--- src/rtl/led_act_drv.sv ---
// Run-time panel LED driver: steady link/enable LEDs with a fault-blink override,
// plus stretched, rate-limited activity LEDs for the receive and transmit directions.
module led_act_drv #(
  parameter int unsigned ON_CLKS         = 1200000,
  parameter int unsigned OFF_CLKS        = 1200000,
  parameter int unsigned FAULT_HALF_CLKS = 10000000
) (
  input  logic       i_clk,
  input  logic       i_res_n,
  input  logic       i_boot_done,
  input  logic       i_rx_sig_det,
  input  logic       i_rx_act,
  input  logic       i_tx_en,
  input  logic       i_tx_act,
  input  logic       i_fault,
  output logic [1:0] o_rx_led,
  output logic [1:0] o_tx_led
);

  localparam logic [23:0] ON_LAST   = 24'(ON_CLKS - 1);
  localparam logic [23:0] OFF_LAST  = 24'(OFF_CLKS - 1);
  localparam logic [23:0] HALF_LAST = 24'(FAULT_HALF_CLKS - 1);

  typedef enum logic [1:0] {
    ST_IDLE = 2'd0,
    ST_ON   = 2'd1,
    ST_OFF  = 2'd2
  } act_state_e;

  logic        sig_meta_q;
  logic        sig_sync_q;
  logic        rx_link_q;
  logic        tx_link_q;
  logic        fault_act_q;
  logic        fault_phase_q;
  logic [23:0] fault_cnt_q;
  logic        fault_phase_d;
  logic [23:0] fault_cnt_d;
  logic        fault_cur_phase;
  logic        fault_wrap;
  logic [1:0]  act_in;
  logic [1:0]  act_led;

  // Signal detect is an asynchronous pin; the synchronizer runs even while boot is pending.
  always_ff @(posedge i_clk or negedge i_res_n) begin
    if (!i_res_n) begin
      sig_meta_q <= 1'b0;
      sig_sync_q <= 1'b0;
    end else begin
      sig_meta_q <= i_rx_sig_det;
      sig_sync_q <= sig_meta_q;
    end
  end

  // On the first fault cycle the blink starts from phase 1 with a fresh count.
  always_comb begin
    fault_cur_phase = fault_act_q ? fault_phase_q : 1'b1;
    fault_cnt_d     = fault_act_q ? fault_cnt_q : 24'd0;
    fault_wrap      = (fault_cnt_d == HALF_LAST);
    fault_phase_d   = fault_wrap ? ~fault_cur_phase : fault_cur_phase;
    if (fault_wrap) begin
      fault_cnt_d = 24'd0;
    end else begin
      fault_cnt_d = fault_cnt_d + 24'd1;
    end
  end

  always_ff @(posedge i_clk or negedge i_res_n) begin
    if (!i_res_n) begin
      fault_act_q   <= 1'b0;
      fault_phase_q <= 1'b0;
      fault_cnt_q   <= 24'd0;
    end else if (!i_boot_done || !i_fault) begin
      fault_act_q   <= 1'b0;
      fault_phase_q <= 1'b0;
      fault_cnt_q   <= 24'd0;
    end else begin
      fault_act_q   <= 1'b1;
      fault_phase_q <= fault_phase_d;
      fault_cnt_q   <= fault_cnt_d;
    end
  end

  // Fault blink overrides both link/enable LEDs, taking priority over any link change.
  always_ff @(posedge i_clk or negedge i_res_n) begin
    if (!i_res_n) begin
      rx_link_q <= 1'b0;
      tx_link_q <= 1'b0;
    end else if (!i_boot_done) begin
      rx_link_q <= 1'b0;
      tx_link_q <= 1'b0;
    end else begin
      rx_link_q <= i_fault ? fault_cur_phase : sig_sync_q;
      tx_link_q <= i_fault ? fault_cur_phase : i_tx_en;
    end
  end

  assign act_in = {i_tx_act, i_rx_act};

  for (genvar gi = 0; gi < 2; gi++) begin : g_act
    act_state_e  state_q;
    logic [23:0] cnt_q;
    logic        pend_q;
    logic        led_q;

    // The LED register is loaded with (next state == ON), so it tracks the state without lag.
    always_ff @(posedge i_clk or negedge i_res_n) begin
      if (!i_res_n) begin
        state_q <= ST_IDLE;
        cnt_q   <= 24'd0;
        pend_q  <= 1'b0;
        led_q   <= 1'b0;
      end else if (!i_boot_done) begin
        state_q <= ST_IDLE;
        cnt_q   <= 24'd0;
        pend_q  <= 1'b0;
        led_q   <= 1'b0;
      end else begin
        unique case (state_q)
          ST_IDLE: begin
            if (act_in[gi]) begin
              state_q <= ST_ON;
              cnt_q   <= 24'd0;
              led_q   <= 1'b1;
            end else begin
              led_q   <= 1'b0;
            end
          end
          ST_ON: begin
            if (cnt_q == ON_LAST) begin
              state_q <= ST_OFF;
              cnt_q   <= 24'd0;
              pend_q  <= 1'b0;
              led_q   <= 1'b0;
            end else begin
              cnt_q   <= cnt_q + 24'd1;
              led_q   <= 1'b1;
            end
          end
          ST_OFF: begin
            if (cnt_q == OFF_LAST) begin
              cnt_q  <= 24'd0;
              pend_q <= 1'b0;
              if (pend_q || act_in[gi]) begin
                state_q <= ST_ON;
                led_q   <= 1'b1;
              end else begin
                state_q <= ST_IDLE;
                led_q   <= 1'b0;
              end
            end else begin
              cnt_q <= cnt_q + 24'd1;
              led_q <= 1'b0;
              if (act_in[gi]) begin
                pend_q <= 1'b1;
              end
            end
          end
          default: begin
            state_q <= ST_IDLE;
            cnt_q   <= 24'd0;
            pend_q  <= 1'b0;
            led_q   <= 1'b0;
          end
        endcase
      end
    end

    assign act_led[gi] = led_q;
  end

  assign o_rx_led = {act_led[0], rx_link_q};
  assign o_tx_led = {act_led[1], tx_link_q};

endmodule
--- config.mk ---
export PLATFORM = asap7
export DESIGN_NAME = led_act_drv
export DESIGN_NICKNAME = d
export VERILOG_FILES = /design/src/rtl/led_act_drv.sv
export SDC_FILE = /design/constraint.sdc
export NUM_CORES = 1
export LEC_CHECK = 0
export ABC_AREA = 1
export BUFFER_PORTS_ARGS = -buffer_cell BUFx2_ASAP7_75t_R
export CORE_AREA = 1 1 16.2 10.4
export CORNER = WC
export DETAILED_ROUTE_END_ITERATION = 6
export DIE_AREA = 0 0 17.2 11.4
export PLACE_DENSITY_LB_ADDON = 0.12
export SYNTH_ARGS = -nofsm -noshare
export SYNTH_HDL_FRONTEND = slang
export SYNTH_SLANG_ARGS = --single-unit
export TNS_END_PERCENT = 5
--- constraint.sdc ---
# times in ps, capacitances in fF
create_clock -name i_clk -period 682 [get_ports i_clk]
set_clock_uncertainty 15 [all_clocks]
set_input_delay 136.4 -clock i_clk [delete_from_list [all_inputs] [get_ports i_clk]]
set_output_delay 136.4 -clock i_clk [all_outputs]
set_load 5 [all_outputs]
==> impl_results.md, run 1 <==
* Result of the run: finished, final reports clean
* Die H at 11.4 um
* Combinational fraction of design power at 0.314
* Final count of negative-setup-slack endpoints at 0
* Crit share post-route at 0.813
* Final standard cell utilization of the core at 0.677
* Netlist cell types at 33
* Worst r2r src: fault_act_q
* Gr ovfl total at 0
* CTS sink cnt at 86
* Total via count after detailed routing at 5728
* Clock tree root driver cell: BUFx4_ASAP7_75t_R
* Wirelength per Cell at between 1.5 and 2 um
* Cell area after synthesis at 87.2 um^2
* Fraction of final layout cells with drive strength greater than 1 at 0.167
* Clock-pin slew on the worst setup and hold paths at a little over 40 ps
* Number of synthesized register bits at 86
* Detailed placer's ending HPWL at 1180 um
* Number of buffers inserted during clock tree synthesis at 9
* Synthesized netlist cell count at 660
* Most frequent CP cell: NOR2x1_ASAP7_75t_R
* Summed negative setup slack over all endpoints at 0 ps
* Maximum number of pins on one net before global-route repair at 57
* Maximum resistive drop on vdd at roughly 0.0013 V
* Minimum period implied by the final worst setup slack at 555 ps
* Clock latency on the worst-skew pair at 96 ps
* Num rows at 34
* Routed wire length at between 1500 and 2000 um
* Core box area at 139 um^2
* Length of routed M3 wiring at 676 um
* Detailed-router iteration count before antenna repair at 4
* Crit path buf inv count at 3
* Final routed DRC violation total at 0
* Setup slack on the worst flop-to-flop path at 127 ps
* Sequential area share after synthesis at 0.374
* Vias/cell at 6.90
* Most frequent standard cell in the layout excluding fill and tap cells: NOR2x1_ASAP7_75t_R
* Number of setup buffers added after CTS at 0
* H-tree levels at 3
* HP Class: in2reg
* Power density normalized to cell area at 2520 nW/um^2
* Required arrival time at the worst endpoint at 727 ps
* Count of cells resized by post-cts repair at 0
* Stage delay of the slowest cell on the critical path at 95 ps
* Count of port buffers added during placement at 11
* Critical path cell sequence: BUFx3, NOR2x1, NAND2x1, NOR2x1, INVx1, NOR2x1, NAND2x2, INVx2, AND2x2, NOR3x1
* CTS tree: built
* M4 Wirelength at 172 um
* Ys async rst share at 1.00
* Startpoint type of the worst setup path: flip-flop
* Capturing element type of the critical path: flip-flop
* Total Power Consumption at 0.238 mW
* Cell accounting for the most synthesized area: DFFASRHQNx1_ASAP7_75t_R
* Starting DRC count in detailed routing at 111
* Clk buf depth at 2
* Number of max-cap violations at 0
* Arrival time at the worst endpoint at 600 ps
* Sum of routed wire segments on M2 at around 670 um
* Number of nets at the end of the flow at ~770
* Total I/O pin count at 12
* DRT antenna net count at 0
* Non-filler instance count after layout at 830
* Area contributors post-synth: DFFASRHQNx1_ASAP7_75t_R, NOR2x1_ASAP7_75t_R, NAND2x1_ASAP7_75t_R
* Vias in the first global route at between 5000 and 6000
* Die outline width at ~17 um
* Global placement routability congestion at between 0.6 and 0.7
* Peak fanout along the critical path at 23
* Overall routing resource usage at 0.0971
* Static Leakage at between 800 and 900 nW
* Slowest-stage cell, CP: DFFASRHQNx1_ASAP7_75t_R
* Placed instance count at ~800
* Initial standard-cell utilization of the core at 0.626
* Net switching power of the design at 0.0983 mW
* Share of the synthesized area in the top cell type at 0.374
* Transition at the pin with the smallest max-transition slack at between 200 and 250 ps
* Commonest cells after routing, fill and taps aside: NOR2x1_ASAP7_75t_R, INVx1_ASAP7_75t_R, NAND2x1_ASAP7_75t_R
* Register share of total power at 0.354
* Max-slew violations at 0
* Number of antenna cells inserted at 0
* Synth Area per Inst at 0.132 um^2
* Start point of the critical path: fault_act_q
* Area delta synth->final at 8.23%
* Clock power share at 0.332
* Switching portion of total power at 0.414
* Wire length of the first global-routing pass at 2540 um
* Cts-stage hold buffer count at 0
* Worst path top cell family by delay: simple AND/OR/NAND/NOR gates
* Number of warnings issued by yosys at 1
* Number of hold-slack violations in the final timing report at 0
* Die outline area at 196 um^2
* Maximum frequency from static timing analysis at 1.80 GHz
* Internal Pwr Total at roughly 0.14 mW
* Worst slew slack as a fraction of its limit at 0.277
* CP Class: reg2reg
* Unrepaired setup endpoints after global routing: false
* Critical hold path startpoint: i_rx_sig_det
* Most used flip-flop cell after synthesis: DFFASRHQNx1_ASAP7_75t_R
flip-flops by register name, indices dropped and copies added (netlist names):
signal and cells:
g_act.state_q 4, sig_meta_q 1, g_act.led_q 2, g_act.cnt_q 48, fault_cnt_q 24, g_act.pend_q 2
tx_link_q 1, fault_phase_q 1, sig_sync_q 1, fault_act_q 1, rx_link_q 1
final timing paths:
path / end / cells past startpoint
setup / recovery: fault_cnt_q[20] / 10
max in group asynchronous: g_act[1].state_q[0] / 2
setup reg to reg: fault_cnt_q[20] / 10
hold reg to reg: sig_sync_q / 1
min in group asynchronous: g_act[0].cnt_q[20] / 1
hold / removal: sig_meta_q / 1
area by class of cell:
cell class                 count  area (um^2)
multi-input combinational    464         48.5
fill                         714         44.9
sequential                    86         32.6
inverter                      92         4.13
tie                           86         3.76
tap                           68         1.98
clock buffer                  13         1.68
timing repair buffer          18         1.43
clock inverter                 3        0.277
kinds of logic (layout without fill, tap and decap cells):
logic type	count (synthesis)	after routing	synth area share
AND/OR/NAND/NOR	341	341	0.381
buffers and inverters	109	126	0.0692
AO/OA/AOI/OAI	94	94	0.122
flip-flops	86	86	0.374
XOR/XNOR	29	29	0.0533
other	1	86	0.000502
synthesized netlist by cell type, types with 2 or more instances:
cell and n:
INVx2_ASAP7_75t_R 3, AO21x1_ASAP7_75t_R 16, DFFASRHQNx1_ASAP7_75t_R 86, BUFx12f_ASAP7_75t_R 2, XNOR2x2_ASAP7_75t_R 7, NOR2x2_ASAP7_75t_R 2, INVx1_ASAP7_75t_R 88, AND4x1_ASAP7_75t_R 7
OAI21x1_ASAP7_75t_R 32, NAND2x1_ASAP7_75t_R 88, OA21x2_ASAP7_75t_R 11, NOR3x1_ASAP7_75t_R 24, XOR2x2_ASAP7_75t_R 22, AND3x1_ASAP7_75t_R 28, AOI21x1_ASAP7_75t_R 25, BUFx3_ASAP7_75t_R 5
OR2x2_ASAP7_75t_R 2, OR3x1_ASAP7_75t_R 5, NOR2x1_ASAP7_75t_R 124, AND2x2_ASAP7_75t_R 39, BUFx2_ASAP7_75t_R 7, OR4x1_ASAP7_75t_R 3, NAND3x1_ASAP7_75t_R 13, BUFx6f_ASAP7_75t_R 3
NAND2x2_ASAP7_75t_R 3, OAI22x1_ASAP7_75t_R 8
stage by stage:
step           setup WS, ps  hold WS (ps)  cell area (um^2)
5_1_grt                 103          19.2              94.4
3_5_place_dp            122          54.0              92.4
2_1_floorplan           206          52.2              90.9
4_1_cts                 132          22.6              94.4
6_report                127          24.3              94.4
3_3_place_gp            131          52.9              92.4
per-layer routing:
layer,up-vias,GRT usage,share of wire
M4,25,0.0248,0.11
M7,-,0,0
M5,0,0.0157,0.014
M6,0,0,0
M3,348,0.168,0.44
M1,2178,-,-
M2,3177,0.271,0.43
power by group through the flow:
stage          clock, mW  combinational [mW]  sequential [mW]
6_report          0.0789              0.0746           0.0840
5_1_grt           0.0828              0.0785           0.0845
4_1_cts           0.0795              0.0747           0.0842
3_5_place_dp           0              0.0745           0.0864
3_3_place_gp           0              0.0739           0.0863
2_1_floorplan          0              0.0704           0.0856
Power figures use the tool's default switching activity.
==> run 2, diff against run 1 <==
--- a/config.mk
+++ b/config.mk
@@ -7,10 +7,10 @@
 export LEC_CHECK = 0
 export ABC_AREA = 1
 export BUFFER_PORTS_ARGS = -buffer_cell BUFx2_ASAP7_75t_R
-export CORE_AREA = 1 1 16.2 10.4
+export CORE_AREA = 1 1 17.1 10.9
 export CORNER = WC
 export DETAILED_ROUTE_END_ITERATION = 6
-export DIE_AREA = 0 0 17.2 11.4
+export DIE_AREA = 0 0 18.1 11.9
 export PLACE_DENSITY_LB_ADDON = 0.12
 export SYNTH_ARGS = -nofsm -noshare
 export SYNTH_HDL_FRONTEND = slang
==> constraint.sdc (replaced) <==
# times in ps, capacitances in fF
create_clock -name i_clk -period 475 [get_ports i_clk]
set_clock_uncertainty 15 [all_clocks]
set_input_delay 95 -clock i_clk [delete_from_list [all_inputs] [get_ports i_clk]]
set_output_delay 95 -clock i_clk [all_outputs]
set_load 5 [all_outputs]
==> run 2 against run 1 <==
Against the previous run: critical path depth decreased by 1; hold slack worse by 14 ps; sequential share of layout area down 1.4 points; global-route usage fell by 0.54 points; sequential power rose by 44%; flip-flop and latch count unchanged; die area grew 9.8%; first-iteration DRC count increased by 31%; final cell count grew 5.8%; largest cell class unchanged.
==> impl_results.md, run 2 (synthesis results as in run 1) <==
* Overall routing resource usage at 0.0917
* Setup slack after placement at 9.05 ps
* Minimum period implied by the final worst setup slack at 463 ps
* Count of port buffers added during placement at 11
* Maximum number of pins on one net before global-route repair at 48
* Clk buf depth at 2
* Number of antenna cells inserted at 0
* Number of buffers inserted during clock tree synthesis at 9
* Worst Hold Slack at between 10 and 15 ps
* Global placement routability congestion at 0.591
* Number of nets at the end of the flow at 809
* Vias in the first global route at ~5200
* Gr ovfl total at 0
* Area delta synth->final at 12.7%
* CTS tree: built
* Crit share post-route at 0.974
* Clock latency on the worst-skew pair at between 90 and 100 ps
* Maximum frequency from static timing analysis at 2.16 GHz
* Max-slew violations at 0
* Fraction of final layout cells with drive strength greater than 1 at 0.217
* Die outline width at 18.1 um
* Initial standard-cell utilization of the core at 0.559
* Clock tree root driver cell: BUFx4_ASAP7_75t_R
* Stage delay of the slowest cell on the critical path at 112 ps
* Maximum resistive drop on vdd at between 0.002 and 0.0025 V
* Power density normalized to cell area at 3570 nW/um^2
* Slowest-stage cell, CP: DFFASRHQNx1_ASAP7_75t_R
* Routed wire length at 1560 um
* Transition at the pin with the smallest max-transition slack at 175 ps
* Length of routed M3 wiring at 675 um
* Worst slew slack as a fraction of its limit at 0.453
* H-tree levels at 3
* CP Class: reg2reg
* Post-route setup slack at around 12 ps
* Unrepaired setup endpoints after global routing: true
* Die outline area at 215 um^2
* Peak fanout along the critical path at 6
* M4 Wirelength at between 150 and 200 um
* CTS sink cnt at 86
* Number of max-cap violations at 0
* DRT antenna net count at 0
* Num rows at 36
* Wire length of the first global-routing pass at 2540 um
* Number of hold-slack violations in the final timing report at 0
* Final routed DRC violation total at 0
* Commonest cells after routing, fill and taps aside: NOR2x1_ASAP7_75t_R, INVx1_ASAP7_75t_R, NAND2x1_ASAP7_75t_R
* HP Class: in2async
* Max FFs per register at between 40 and 50
* Final count of negative-setup-slack endpoints at 0
* Vias/cell at 6.69
* Sum of routed wire segments on M2 at 696 um
* Capturing element type of the critical path: flip-flop
* Total via count after detailed routing at just under 6000
* Core box area at about 160 um^2
* Total I/O pin count at 12
* Detailed placer's ending HPWL at ~1200 um
* Most frequent CP cell: NOR2x2_ASAP7_75t_R
* Uppermost signal routing layer after detailed routing: M5
* Required arrival time at the worst endpoint at between 500 and 600 ps
* Worst r2r src: fault_act_q
* Startpoint type of the worst setup path: flip-flop
* Start point of the critical path: fault_act_q
* Starting DRC count in detailed routing at 145
* Die H at 11.9 um
* Largest registers: g_act.cnt_q x48, fault_cnt_q x24, g_act.state_q x4
* Summed negative setup slack over all endpoints at 0 ps
* Detailed-router iteration count before antenna repair at 4
* Most frequent standard cell in the layout excluding fill and tap cells: NOR2x1_ASAP7_75t_R
* Register ranked first by flip-flop count: g_act.cnt_q
* Critical path cell sequence: BUFx3, NOR2x2, NAND2x2, NOR2x2, INVx2, NOR3x2, NAND2x1, INVx1, OA21x2
* Clock-pin slew on the worst setup and hold paths at 43 ps
* Wirelength per Cell at 1.77 um
* Result of the run: finished, final reports clean
* Arrival time at the worst endpoint at a little over 500 ps
* Static Leakage at 968 nW
run 2: critical path, delay by kind of cell, from the launching register on:
kind / cells / cell delay (ps)
AND/OR/NAND/NOR: 5 / 153
flip-flops: 1 / 112
buffers and inverters: 3 / 111
AO/OA/AOI/OAI: 1 / 38
run 2: report_power, final:
part           switching [mW]  internal, mW  total, mW
clock                  0.0627        0.0520      0.115
sequential            0.00771         0.113      0.121
combinational          0.0762        0.0382      0.115
run 2: final timing paths:
| check | to | slack [ps] | depth (start not counted) |
|---|---|---|---|
| min in group i_clk | tx_link_q | 16 | 3 |
| setup reg to reg | fault_cnt_q[14] | 12 | 9 |
| hold / removal | g_act[1].cnt_q[5] | 10 | 1 |
| setup / recovery | fault_cnt_q[14] | 12 | 9 |
| max in group asynchronous | g_act[0].cnt_q[7] | 291 | 2 |
| hold reg to reg | sig_sync_q | 64 | 1 |
run 2: metrics by stage:
stage | power, mW | cell area [um^2] | utilization | cells
after floorplan | 0.224 | 90.9 | - | 745
after global placement | 0.236 | 95.3 | 0.611 | 852
after detailed placement | 0.238 | 95.3 | 0.611 | 852
after CTS | 0.351 | 97.3 | 0.624 | 869
after global routing | 0.363 | 98.3 | 0.630 | 878
final | 0.351 | 98.3 | 0.630 | 878
run 2: final cells by class:
cell class	count	area (um^2)
Sequential cell	86	32.6
Clock buffer	12	1.53
Timing Repair Buffer	62	5.04
Multi-Input combinational cell	464	48.6
Fill cell	836	57.6
Clock inverter	4	0.423
Inverter	92	4.16
Tap cell	72	2.10
Tie cell	86	3.76
run 2: repair_timing:
item,in CTS,in global routing
setup buffers,0,8
endpoints found under the hold margin,1,1
hold buffers,1,1
setup endpoints to repair,0,32
resized for setup,0,8
run 2: routing by layer:
metal | vias up | track usage
M3 | 381 | 0.159
M1 | 2266 | -
M2 | 3208 | 0.253
M4 | 23 | 0.0254
M6 | 0 | 0
M7 | - | 0
M5 | 0 | 0.0139
